**config.mk**
```make
export PLATFORM = ihp-sg13g2
export DESIGN_NAME = score_display_ctrl
export DESIGN_NICKNAME = d
export VERILOG_FILES = /design/src/rtl/score_display_ctrl.sv
export SDC_FILE = /design/constraint.sdc
export NUM_CORES = 1
export LEC_CHECK = 0
export ABC_AREA = 1
export BUFFER_PORTS_ARGS = -buffer_cell sg13g2_buf_2
export CORE_ASPECT_RATIO = 0.6
export CORE_MARGIN = 35
export CORE_UTILIZATION = 50
export DETAILED_ROUTE_END_ITERATION = 7
export HOLD_SLACK_MARGIN = 0.05
export PLACE_DENSITY_LB_ADDON = 0.08
export RECOVER_POWER = 25
export SYNTH_ARGS = -nofsm -noshare
export SYNTH_HDL_FRONTEND = slang
export SYNTH_SLANG_ARGS = --single-unit
```
**constraint.sdc**
```tcl
create_clock -name clk -period 1.95 [get_ports clk]
set_input_delay 0.195 -clock clk [delete_from_list [all_inputs] [get_ports clk]]
set_output_delay 0.195 -clock clk [all_outputs]
set_load 0.02 [all_outputs]
```
**src/rtl/score_display_ctrl.sv**
```systemverilog
// Iterative double-dabble score-to-BCD converter with saturation and blanking for 7-seg decoders.
// Optional leading-zero blanking is enabled by defining SCORE_DISPLAY_LZB_EN.
module score_display_ctrl #(
    parameter int unsigned DIGITS = 2,
    parameter int unsigned BIN_W  = 7
) (
    input  logic                  clk,
    input  logic                  rst,
    input  logic                  load,
    input  logic [BIN_W-1:0]      value,
    input  logic                  blank,
    output logic                  busy,
    output logic                  done,
    output logic                  ovf,
    output logic [4*DIGITS-1:0]   bcd
);

    function automatic int unsigned max_score(input int unsigned d);
        int unsigned r;
        r = 1;
        for (int unsigned i = 0; i < d; i++) r = r * 10;
        return r - 1;
    endfunction

    localparam int unsigned OutW   = 4 * DIGITS;
    localparam int unsigned AccW   = OutW + 4;
    localparam int unsigned CntW   = $clog2(BIN_W + 1);
    localparam int unsigned MaxVal = max_score(DIGITS);

    typedef enum logic [1:0] {StIdle, StConv, StLatch} state_e;

    state_e            state_q;
    logic [BIN_W-1:0]  sr_q;
    logic [AccW-1:0]   acc_q;
    logic [CntW-1:0]   cnt_q;
    logic              pend_ovf_q;
    logic [OutW-1:0]   res_q;
    logic              res_vld_q;
    logic              latched_q;
    logic              busy_q;
    logic              done_q;
    logic              ovf_q;
    logic [OutW-1:0]   bcd_q;

    logic [AccW-1:0]   acc_adj;
    logic [AccW-1:0]   acc_shift;
    logic [OutW-1:0]   disp_d;

    always_comb begin
        acc_adj = acc_q;
        for (int i = 0; i <= int'(DIGITS); i++) begin
            if (acc_q[4*i +: 4] >= 4'd5) acc_adj[4*i +: 4] = acc_q[4*i +: 4] + 4'd3;
        end
        // Top bit of the adjusted accumulator falls off; saturation covers that range.
        acc_shift = AccW'({acc_adj, sr_q[BIN_W-1]});
    end

`ifdef SCORE_DISPLAY_LZB_EN
    logic lead;
`endif

    always_comb begin
        disp_d = {DIGITS{4'hF}};
`ifdef SCORE_DISPLAY_LZB_EN
        lead = 1'b1;
`endif
        if (!blank && res_vld_q) begin
            disp_d = res_q;
`ifdef SCORE_DISPLAY_LZB_EN
            for (int i = int'(DIGITS) - 1; i >= 1; i--) begin
                if (lead && res_q[4*i +: 4] == 4'h0) disp_d[4*i +: 4] = 4'hF;
                else lead = 1'b0;
            end
`endif
        end
    end

    always_ff @(posedge clk) begin
        if (rst) begin
            state_q    <= StIdle;
            sr_q       <= '0;
            acc_q      <= '0;
            cnt_q      <= '0;
            pend_ovf_q <= 1'b0;
            res_q      <= '0;
            res_vld_q  <= 1'b0;
            latched_q  <= 1'b0;
            busy_q     <= 1'b0;
            done_q     <= 1'b0;
            ovf_q      <= 1'b0;
            bcd_q      <= {DIGITS{4'hF}};
        end else begin
            bcd_q     <= disp_d;
            done_q    <= latched_q;
            latched_q <= 1'b0;
            unique case (state_q)
                StIdle: begin
                    if (load) begin
                        sr_q       <= value;
                        acc_q      <= '0;
                        cnt_q      <= '0;
                        pend_ovf_q <= 32'(value) > MaxVal;
                        busy_q     <= 1'b1;
                        state_q    <= StConv;
                    end
                end
                StConv: begin
                    acc_q <= acc_shift;
                    sr_q  <= sr_q << 1;
                    cnt_q <= cnt_q + CntW'(1);
                    if (cnt_q == CntW'(BIN_W - 1)) state_q <= StLatch;
                end
                StLatch: begin
                    res_q     <= pend_ovf_q ? {DIGITS{4'h9}} : acc_q[OutW-1:0];
                    ovf_q     <= pend_ovf_q;
                    res_vld_q <= 1'b1;
                    latched_q <= 1'b1;
                    busy_q    <= 1'b0;
                    state_q   <= StIdle;
                end
                default: state_q <= StIdle;
            endcase
        end
    end

    assign busy = busy_q;
    assign done = done_q;
    assign ovf  = ovf_q;
    assign bcd  = bcd_q;

endmodule

```
# [Word-level counts from Yosys, hierarchy flattened]
# Cells that the tools add are included.
[word_totals] register_bits=46 latch_bits=0 ramBits=0 rom_bits=0 output_inout_bits=11 elab_cells=52 memories=0
[classes] add_sub_neg=4 multipliers=0 div_mod_pow=0 magnitude_cmp=4 eq_ne=5 shift=0 muxes=16 bitwise_logic=1 n_reduce_logical=10
[op_table] cell="12-bit one-hot mux with 2 select lines" count=1
[op_table] cell="7-bit one-hot mux with 2 select lines" count=1
[op_table] cell="4-bit by 3-bit >= comparator with 1-bit output, second input constant" count=3
[op_table] cell="12-bit two-way mux" count=1
[op_table] cell="4-bit by 2-bit adder with 4-bit output, second input constant" count=2
[op_table] cell="4-bit two-way mux" count=2
[op_table] cell="8-bit two-way mux" count=1
[op_table] cell="2-bit AND reduction" count=4
[op_table] cell="7-bit > comparator, second input constant" count=1
[op_table] cell="7-bit two-way mux" count=1
[op_table] cell="3-bit two-way mux" count=2
[op_table] cell="3-bit one-hot mux with 2 select lines" count=1
[op_table] cell="2-bit two-way mux" count=2
[op_table] cell="2-bit inequality test, second input constant" count=2
[op_table] cell="2-bit one-hot mux with 2 select lines" count=1
[op_table] cell="2-bit nonzero test" count=2
[op_table] cell="3-bit by 1-bit adder with 3-bit output, second input constant" count=1
[op_table] cell="3-bit by 2-bit adder with 3-bit output, second input constant" count=1
[op_table] cell="3-bit equality test, second input constant" count=1
[op_table] cell="2-bit by 1-bit equality test with 1-bit output, second input constant" count=1
[op_table] cell="2-bit equality test, second input constant" count=1
[op_table] cell="2-bit logical NOT" count=1
[op_table] cell="1-bit two-way mux" count=2
[op_table] cell="1-bit one-hot mux with 2 select lines" count=1
[op_table] cell="4 further kinds" count=4

# [Depth between registers and ports, before layout]
# Gate-level depths: netlist of run 1.
[depth] depth_word=4 ltp_mapped=9 ltp_nobuf=9

# [Least setup slack after synthesis of run 1]
# Ideal clock, no wire load.
[synth_path] kind="reg-to-reg" from="reg state_q[1]" to="reg sr_q[1]" setup_time_ps=123 arrival_time_ps=610 slack_ps=1217 path_stages_with_launch=7 n_path_buf=1 period_less_slack_ps=733 path_cell_list="dfrbpq_1 inv_4 nand2_1 nand2_2 buf_8 o21ai_1 a21oi_1"
[synth_via] elab_chain_cells=3 elab_cells_between_ends=6
[synth_rtl] item="start, declared" line="32" rtl="state_e state_q;"
[synth_rtl] item="start signal, assigned" line="80" rtl="state_q <= StIdle;"
[synth_rtl] item="start signal, assigned" line="104" rtl="state_q <= StConv;"
[synth_rtl] item="start signal, assigned" line="111" rtl="if (cnt_q == CntW'(BIN_W - 1)) state_q <= StLatch;"
[synth_rtl] item="2-bit by 1-bit equality test with 1-bit output / 2-bit logical NOT (equally long branches)" line="96" rtl="unique case (state_q)"
[synth_rtl] item="2-bit nonzero test (no source line) / 2-bit inequality test (equally long branches)"
[synth_rtl] item="2-bit AND reduction (no source line)"
[synth_rtl] item="end signal, assigned" line="99" rtl="sr_q <= value;"
[synth_rtl] item="end signal, assigned" line="109" rtl="sr_q <= sr_q << 1;"
[synth_rtl] item="end, declared" line="33" rtl="logic [BIN_W-1:0] sr_q;"
# Several ways; a longest one is shown, not always the timed one.
# A chain may end at the register's enable or synchronous reset.

# [Worst setup path after layout of run 1]
[layout_path] from="reg state_q[0]" to="reg acc_q[7]"
[layout_via] elab_chain_cells=3 elab_cells_between_ends=6
[layout_rtl] item="2-bit by 1-bit equality test with 1-bit output / 2-bit logical NOT (equally long branches)" line="96"
[layout_rtl] item="2-bit nonzero test (no source line) / 2-bit inequality test (equally long branches)"
[layout_rtl] item="2-bit AND reduction (no source line)"
[layout_rtl] item="end signal, assigned" line="108" rtl="acc_q <= acc_shift;"
[layout_rtl] item="end, declared" line="34" rtl="logic [AccW-1:0] acc_q;"
# Several ways; a longest one is shown, not always the timed one.

==> results of run 1 <==
cells in the mapped netlist:
library cell,count
buf_2,1
inv_4,4
nand2_2,10
nor3_1,2
o21ai_1,33
nor2_2,3
nor3_2,1
tiehi,1
inv_1,16
nor2b_1,1
buf_8,1
nand2b_1,6
dfrbpq_1,42
inv_2,4
xnor2_1,2
a22oi_1,2
buf_4,2
nand2_1,25
nand3b_1,4
a21oi_1,14
nor2_1,4
nand3_1,12
metal layers:
metal / vias up / share of wire (%) / track usage (%)
Metal5: - / 0 / 0
Metal4: 0 / 0.55 / 0
Metal3: 10 / 50 / 6.09
Metal1: 770 / - / -
Metal2: 536 / 50 / 7.31
cell type report:
class                      instances  area share, %
clock buffer                       9           3.28
clock inverter                     6          0.821
inverter                          24           4.01
multi-input combinational        119           26.9
sequential                        42           51.7
tie                               42           7.66
timing repair buffer              27           5.61
flip-flops by register name (all words and copies together), names as in the netlist, 2 cells and up:
| name | cells |
|---|---|
| acc_q | 8 |
| res_q | 8 |
| sr_q | 7 |
| cnt_q | 3 |
| state_q | 2 |
| bcd | 8 |
cells in the final DEF (no fill, tap or decap), types with 5 or more instances in the layout:
master and n:
dfrbpq_1 42, tiehi 42, o21ai_1 33, nand2_1 27
inv_1 22, buf_2 15, a21oi_1 14, nand3_1 12
buf_1 12, buf_4 9, nand2_2 8, nand2b_1 6
nor2_1 5
power by group:
| group | switching [mW] | internal [mW] | total [mW] |
|---|---|---|---|
| clock | 0.193 | 0.179 | 0.372 |
| sequential | 0.0136 | 1.17 | 1.18 |
| combinational | 0.0556 | 0.0265 | 0.0821 |
| total | 0.263 | 1.37 | 1.64 |
worst max path at each step:
stage | cells past startpoint | to | slack, ns | start
finish | 6 | acc_q[7] | 0.90 | state_q[0]
CTS | 6 | acc_q[7] | 0.91 | state_q[0]
global route | 6 | acc_q[7] | 0.80 | state_q[0]
global placement | 6 | res_q[7] | 0.92 | rst
detailed placement | 6 | res_q[7] | 0.90 | rst
floorplan | 6 | sr_q[1] | 1.22 | state_q[1]
through the flow:
step | cells | instance area, um^2 | hold WS [ns]
final | 269 | 3980 | 0.135
after global routing | 269 | 3980 | 0.130
after CTS | 269 | 4010 | 0.137
after detailed placement | 254 | 3840 | 0.265
after global placement | 254 | 3840 | 0.253
after floorplan | 231 | 3670 | 0.246
worst max-delay path, stage by stage, from the launching register on:
cell and delay (ns):
dfrbpq_1 0.23, nand2_2 0.11, nand2_2 0.13, buf_1 0.17
inv_4 0.06, nand2_2 0.09, o21ai_1 0.11
logic make-up after synthesis:
| logic type | after synthesis | synth area share (%) |
|---|---|---|
| simple gates | 68 | 18.1 |
| buf+inv | 28 | 6.56 |
| xor+xnor | 2 | 0.861 |
| other cells | 1 | 0.215 |
| flops | 42 | 61.0 |
| compound gates | 49 | 13.3 |
==> out/metrics.csv, run 1 <==
stage,metric,value,unit
status,outcome,"finished, final reports clean",
clock_tree,clock transition at the registers of the reported paths,0.05,ns
setup_path,R2R depth,6,
timing,final setup vio count,0,
setup_path,flop2flop setup slack,0.90,ns
placed_design,DPL Wire Length,4560,um
cells_and_area,Fill cells,358,
synth,Syn Std Cell Area,0.00337,mm^2
setup_path,crit end category,flop,
power,pwr/cell area,412,mW/mm^2
setup_path,reg-to-reg critical path startpoint,state_q[0],
drt,Metal2 WL,2780,um
synth,Synth cell types,22,
timing,Fin. Hold Viols,0,
clock_tree,CTS Buf Count,9,
cells_and_area,Inserted Diodes,0,
clock_tree,Setup Buffers After CTS,0,
synth,Syn Inst Count,190,
setup_path,CP Launch Type,flop,
die,Die H,134,um
placed_design,Setup Slack @ Placement,0.899,ns
timing,achievable frequency,957,MHz
hold_path,WHS Path Cells,2,
drt,DRC violations left,0,
grt,GRT overflow,0,
timing,max-slew violations,0,
clock_tree,post-cts resize count,0,
grt,vias in the first global route,1398,
clock_tree,clk buf depth,2,
setup_path,worst r2r dst,acc_q[7],
die,num rows,16,
timing,max-fanout violation count,0,
clock_tree,cts hold-fix bufs,0,
cells_and_area,Sequential Area,0.00206,mm^2
drt,Metal4 WL,31,um
clock_tree,Clock Sinks,42,
synth,largest cells by area after synthesis,"dfrbpq_1 61%, o21ai_1 8.9%, nand2_1 5.4%",
grt,GRT Util Overall,3.32,%
timing,slew of the pin with the lowest slew margin,0.486,ns
clock_tree,CTS tree,built,
cells_and_area,synthesis-to-finish area growth,17.9,%
timing,Final Skew,0.00456,ns
drt,Wirelength per Cell,20.8,um
synth,yosys warns,1,
cells_and_area,multi-input logic area,0.00107,mm^2
timing,Final TNS setup,0,ns
timing,final worst setup slack,0.905,ns
synth,sequential fraction of the synthesis area,61.0,%
drt,1st-iter DRT viols,67,
hold_path,Hold Path End,res_vld_q,
setup_path,"Arr. time, crit path",1.14,ns
synth,post-synth top area share,61.0,%
die,die area,0.0235,mm^2
power,LEAKAGE,162,nW
cells_and_area,Final #Nets,276,
die,Taps Inserted,0,
drt,final WL,5610,um
die,core area,0.00639,mm^2
placed_design,Routability Congestion,0.475,
grt,first-pass GRT wire length,8640,um
timing,crit share post-route,53.6,%
grt,pin count of the biggest net entering global routing,9,
drt,vias per cell,4.89,
setup_path,critical path class,reg -> reg,
power,peak supply drop,2.64,mV
cells_and_area,final core occ,62.3,%
flow_run,max cap viols,0,
synth,Synth area leader,dfrbpq_1,
hold_path,Worst Hold Class,in -> reg,
drt,routed via count,1316,
drt,Metal3 wire len,2800,um
cells_and_area,share of layout cells above drive strength 1,15.6,%
timing,RSZ-0062 raised after global routing,false,
synth,"flops & latches, synth",42,
die,IO Pins,22,
setup_path,Critical Path RT,2.04,ns
timing,Tmin final,1.05,ns
clock_tree,CTS H-tree lvls,3,
power,Tot Pwr,1.64,mW
placed_design,IO Port Bufs,21,
drt,"antenna viol nets, final",0,
grt,initial antenna violation count,0,
clock_tree,"Clk Latency, worst-skew pair",0.23,ns
die,starting density of the core,52.8,%
clock_tree,Root Driver,buf_4,
synth,syn_area_per_cell,17.8,um^2
drt,Initial DRT Pass Iterations,4,
die,die width,176,um
timing,slew margin rel.,80.6,%
setup_path,CP Max Fanout,7,
hold_path,hold path startpoint,rst,
Note: power is estimated with default switching activity, not from simulation.
==> run 2: changes to the inputs <==
clock period = 1 ns   (was 1.95 ns; I/O delays follow)
==> out/metrics.csv, run 2 (synthesized netlist as in run 1, its figures left out) <==
stage,metric,value,unit,change
timing,Tmin final,0.911,ns,
grt,first-pass GRT wire length,8640,um,unchanged
die,Die H,134,um,unchanged
status,outcome,"finished, final reports clean",,
placed_design,placed cell areas,0.00385,mm^2,+0.19%
timing,Final Skew,0.00619,ns,+0.00163 ns
die,IO Pins,22,,unchanged
timing,final setup vio count,0,,unchanged
clock_tree,clock transition at the registers of the reported paths,0.04,ns,about the same
cells_and_area,cell area after layout,0.00401,mm^2,+0.87%
setup_path,Critical Path RT,1.09,ns,-0.95 ns
drt,routed via count,1346,,+2.3%
clock_tree,post-cts resize count,0,,unchanged
timing,achievable frequency,1100,MHz,
setup_path,crit end category,flop,,
timing,slew margin rel.,89.5,%,+8.9 points
clock_tree,"Clk Latency, worst-skew pair",0.23,ns,about the same
cells_and_area,synthesis-to-finish area growth,18.9,%,
clock_tree,CTS H-tree lvls,3,,unchanged
setup_path,"Arr. time, crit path",1.00,ns,-0.14 ns
die,num rows,16,,unchanged
setup_path,critical path class,in -> reg,,
power,LEAKAGE,165,nW,+1.8%
grt,pin count of the biggest net entering global routing,9,,unchanged
cells_and_area,Inserted Diodes,0,,unchanged
clock_tree,CTS tree,built,,
die,die width,176,um,unchanged
grt,GRT Util Overall,3.32,%,unchanged
drt,DRC violations left,0,,unchanged
clock_tree,cts hold-fix bufs,0,,unchanged
drt,Wirelength per Cell,19.9,um,-4.3%
grt,GRT overflow,0,,unchanged
timing,final worst setup slack,0.0891,ns,-0.816 ns
setup_path,CP Max Fanout,8,,+1
power,Tot Pwr,3.20,mW,+96%
grt,initial antenna violation count,0,,unchanged
die,starting density of the core,52.8,%,unchanged
cells_and_area,most frequent cells in the layout,"42 x dfrbpq_1, 42 x tiehi, 33 x o21ai_1",,
placed_design,Setup Slack @ Placement,0.110,ns,-0.789 ns
die,Taps Inserted,0,,unchanged
timing,max-slew violations,0,,unchanged
drt,vias per cell,4.97,,+1.5%
clock_tree,Root Driver,buf_4,,
drt,"antenna viol nets, final",0,,unchanged
cells_and_area,share of layout cells above drive strength 1,15.5,%,-0.12 points
setup_path,CP Launch Type,input pin,,
drt,Initial DRT Pass Iterations,4,,unchanged
timing,max-fanout violation count,0,,unchanged
timing,Fin. Hold Viols,0,,unchanged
clock_tree,CTS Buf Count,9,,unchanged
drt,final WL,5400,um,-3.6%
timing,crit share post-route,91.1,%,
die,die area,0.0235,mm^2,unchanged
die,core area,0.00639,mm^2,unchanged
timing,Final TNS setup,0,ns,unchanged
hold_path,Worst Hold Class,in -> reg,,
clock_tree,Clock Sinks,42,,unchanged
flow_run,max cap viols,0,,unchanged
clock_tree,Setup Buffers After CTS,0,,unchanged
placed_design,IO Port Bufs,21,,unchanged
cells_and_area,final core occ,62.8,%,+0.54 points
power,peak supply drop,10.7,mV,+310%
placed_design,DPL Wire Length,4330,um,-5.0%
clock_tree,clk buf depth,2,,unchanged
placed_design,Routability Congestion,0.477,,+0.42%
grt,vias in the first global route,1473,,+5.4%
timing,RSZ-0062 raised after global routing,false,,
cells_and_area,Final #Nets,278,,+0.72%
power,pwr/cell area,799,mW/mm^2,+94%
timing,slew of the pin with the lowest slew margin,0.263,ns,-0.223 ns
drt,1st-iter DRT viols,32,,-52%
[run 2: routing by layer]
metal	up-vias	part of all wire (%)	GRT usage (%)	wire, um
Metal1	772	-	-	-
Metal2	570	49	7.22	2640
Metal3	4	51	6.17	2760
Metal4	0	0.13	0	7
Metal5	-	0	0	0
[run 2: power breakdown]
part           internal [mW]  total [mW]  switching, mW
Combinational         0.0551       0.169          0.114
Sequential              2.28        2.31         0.0263
Clock                  0.348       0.729          0.381
[run 2: layout make-up]
cell class | count | area, um^2
clock buffers | 9 | 131
tie cells | 42 | 305
multi-input cells | 119 | 1090
repair buffers | 29 | 240
fillers | 341 | 2380
inverters | 24 | 160
clock inverters | 6 | 32.7
flip-flops and latches | 42 | 2060
[run 2: final timing paths]
kind / slack [ns] / depth (start not counted) / from / end
setup / recovery: 0.09 / 6 / rst / res_q[2]
hold reg to reg: 0.26 / 1 / latched_q / done
hold / removal: 0.08 / 3 / value[6] / pend_ovf_q
setup reg to reg: 0.10 / 5 / state_q[0] / sr_q[4]
[run 2: through the flow]
stage	std cells	hold WS [ns]
finish	271	0.0778
global placement	255	0.250
detailed placement	255	0.249
CTS	270	0.0597
global route	271	0.0655
floorplan	231	0.209
[run 2: worst max-delay path, cell delays in order]
cell           delay, ns
dlygate4sd3_1       0.36
buf_2               0.13
nor2_2              0.09
buf_1               0.16
nand3_1             0.11
o21ai_1             0.06
==> run 3: changes to the inputs <==
ABC_AREA = not set   (was 1)
==> out/metrics.csv, run 3 <==
stage,metric,value,unit,change
grt,GRT Util Overall,3.55,%,+0.23 points
drt,Wirelength per Cell,21.3,um,+6.7%
cells_and_area,cell area after layout,0.00416,mm^2,+3.7%
cells_and_area,Inserted Diodes,0,,unchanged
cells_and_area,"most common cell after layout, fill and taps aside",tiehi,,
status,outcome,"finished, final reports clean",,
synth,commonest cells in the netlist,"42 x dfrbpq_1, 27 x nor2_1, 20 x nand2_1",,
timing,Tmin final,0.926,ns,+0.0154 ns
timing,RSZ-0062 raised after global routing,false,,
drt,1st-iter DRT viols,55,,+72%
synth,top-count cell post-synth,dfrbpq_1,,
clock_tree,Setup Buffers After CTS,0,,unchanged
hold_path,Worst Hold Class,in -> reg,,
setup_path,"Arr. time, crit path",1.03,ns,+0.03 ns
synth,post-synth top area share,58.7,%,-2.3 points
cells_and_area,synthesis-to-finish area growth,18.7,%,
die,core area,0.00653,mm^2,+2.3%
power,LEAKAGE,163,nW,-1.2%
drt,Initial DRT Pass Iterations,4,,unchanged
setup_path,Critical Path RT,1.10,ns,about the same
die,Die H,135,um,+0.92%
clock_tree,CTS Buf Count,9,,unchanged
placed_design,total placed cells including tap cells,261,,+2.4%
placed_design,Routability Congestion,0.498,,+4.5%
die,Taps Inserted,0,,unchanged
timing,crit share post-route,92.6,%,+1.5 points
die,IO Pins,22,,unchanged
drt,routed via count,1444,,+7.3%
power,pwr/cell area,757,mW/mm^2,-5.2%
die,num rows,16,,unchanged
grt,vias in the first global route,1581,,+7.3%
timing,achievable frequency,1080,MHz,-1.7%
timing,max-slew violations,0,,unchanged
timing,final setup vio count,0,,unchanged
timing,slew margin rel.,82.2,%,-7.3 points
timing,Fin. Hold Viols,0,,unchanged
synth,"flops & latches, synth",42,,unchanged
placed_design,placed cell areas,0.00399,mm^2,+3.5%
drt,"antenna viol nets, final",0,,unchanged
cells_and_area,Final #Nets,285,,+2.5%
timing,Final Skew,0.00600,ns,-0.000196 ns
flow_run,max cap viols,0,,unchanged
clock_tree,clock transition at the registers of the reported paths,0.05,ns,about the same
synth,syn_area_per_cell,18.0,um^2,+1.3%
timing,max-fanout violation count,0,,unchanged
cells_and_area,fin cells,278,,+2.6%
setup_path,CP Max Fanout,7,,-1
clock_tree,CTS H-tree lvls,3,,unchanged
die,starting density of the core,53.7,%,+0.85 points
timing,Final TNS setup,0,ns,unchanged
drt,final WL,5920,um,+9.5%
clock_tree,clk buf depth,2,,unchanged
grt,GRT overflow,0,,unchanged
grt,initial antenna violation count,0,,unchanged
synth,largest cells by area after synthesis,"dfrbpq_1 59%, nor2_1 5.6%, nand2_1 4.1%",,
clock_tree,"Clk Latency, worst-skew pair",0.22,ns,about the same
clock_tree,CTS tree,built,,
synth,Syn Inst Count,195,,+2.6%
power,peak supply drop,6.06,mV,-44%
setup_path,crit end category,flop,,
clock_tree,Root Driver,buf_4,,
die,die width,178,um,+1.2%
synth,Synth cell types,31,,+41%
drt,vias per cell,5.19,,+4.6%
placed_design,DPL Wire Length,4680,um,+8.0%
cells_and_area,most frequent cells in the layout,"42 x tiehi, 41 x dfrbpq_1, 27 x nor2_1",,
die,die area,0.0240,mm^2,+2.1%
synth,sequential fraction of the synthesis area,58.7,%,-2.3 points
timing,slew of the pin with the lowest slew margin,0.447,ns,+0.184 ns
synth,predominant post-synthesis flop cell,dfrbpq_1,,
grt,pin count of the biggest net entering global routing,9,,unchanged
synth,yosys warns,1,,unchanged
setup_path,critical path class,reg -> reg,,
cells_and_area,share of layout cells above drive strength 1,11.9,%,-3.6 points
grt,first-pass GRT wire length,9580,um,+11%
drt,DRC violations left,0,,unchanged
synth,Syn Std Cell Area,0.00351,mm^2,+3.9%
synth,Synth area leader,dfrbpq_1,,
clock_tree,Clock Sinks,42,,unchanged
placed_design,IO Port Bufs,21,,unchanged
setup_path,CP Launch Type,flop,,
run 3: timing repair:
action                                  CTS  global route
endpoints found under the setup margin    0             6
gates resized for setup                   0             2
hold buffers                              2             0
endpoints found under the hold margin     2             0
run 3: final cells by class:
class | count | area (um^2)
Clock buffer | 9 | 131
Clock inverter | 6 | 32.7
Fill cell | 351 | 2370
Inverter | 7 | 41.7
Multi-Input combinational cell | 136 | 1270
Sequential cell | 42 | 2060
Tie cell | 42 | 305
Timing Repair Buffer | 36 | 319
run 3: worst paths after layout:
check,from,endpoint,slack (ns),depth (start not counted)
setup reg to reg,state_q[1],sr_q[3],0.07,5
hold / removal,rst,sr_q[4],0.08,2
setup / recovery,state_q[1],sr_q[3],0.07,5
hold reg to reg,latched_q,done,0.27,1
run 3: logic make-up (layout without fill, tap and decap cells):
| kind of cell | count (synthesis) | in the layout | synth area share (%) |
|---|---|---|---|
| AO/OA/AOI/OAI | 35 | 35 | 10.1 |
| XOR/XNOR | 1 | 1 | 0.414 |
| buffers and inverters | 16 | 58 | 4.76 |
| flip-flops | 42 | 42 | 58.7 |
| multiplexers | 4 | 4 | 2.07 |
| other | 1 | 42 | 0.207 |
| AND/OR/NAND/NOR | 96 | 96 | 23.7 |
run 3: per-layer routing:
metal | routed length [um] | global-route usage, % | vias up
Metal1 | - | - | 811
Metal2 | 2760 | 7.54 | 608
Metal3 | 3040 | 6.72 | 25
Metal4 | 120 | 0 | 0
Metal5 | 0 | 0 | -
run 3: worst max-delay path: stages (launching register included):
cell and delay (ns):
dfrbpq_1 0.26, nand2b_1 0.11, buf_2 0.12, mux2_1 0.18, nor2_1 0.08, nor3_1 0.05
run 3: where the power goes:
part	internal, mW	switching, mW
Clock	0.348	0.370
Combinational	0.0603	0.0923
Sequential	2.26	0.0177
run 3: metrics by stage:
| step | setup slack [ns] | hold slack (ns) | utilization (%) | total power [mW] |
|---|---|---|---|---|
| after floorplan | 0.204 | 0.213 | - | 2.41 |
| after global placement | 0.111 | 0.259 | 61.0 | 2.45 |
| after detailed placement | 0.0731 | 0.260 | 61.0 | 2.45 |
| after CTS | 0.0410 | 0.0805 | 64.0 | 3.17 |
| after global routing | 0.0195 | 0.0751 | 63.7 | 3.25 |
| final | 0.0736 | 0.0820 | 63.7 | 3.15 |
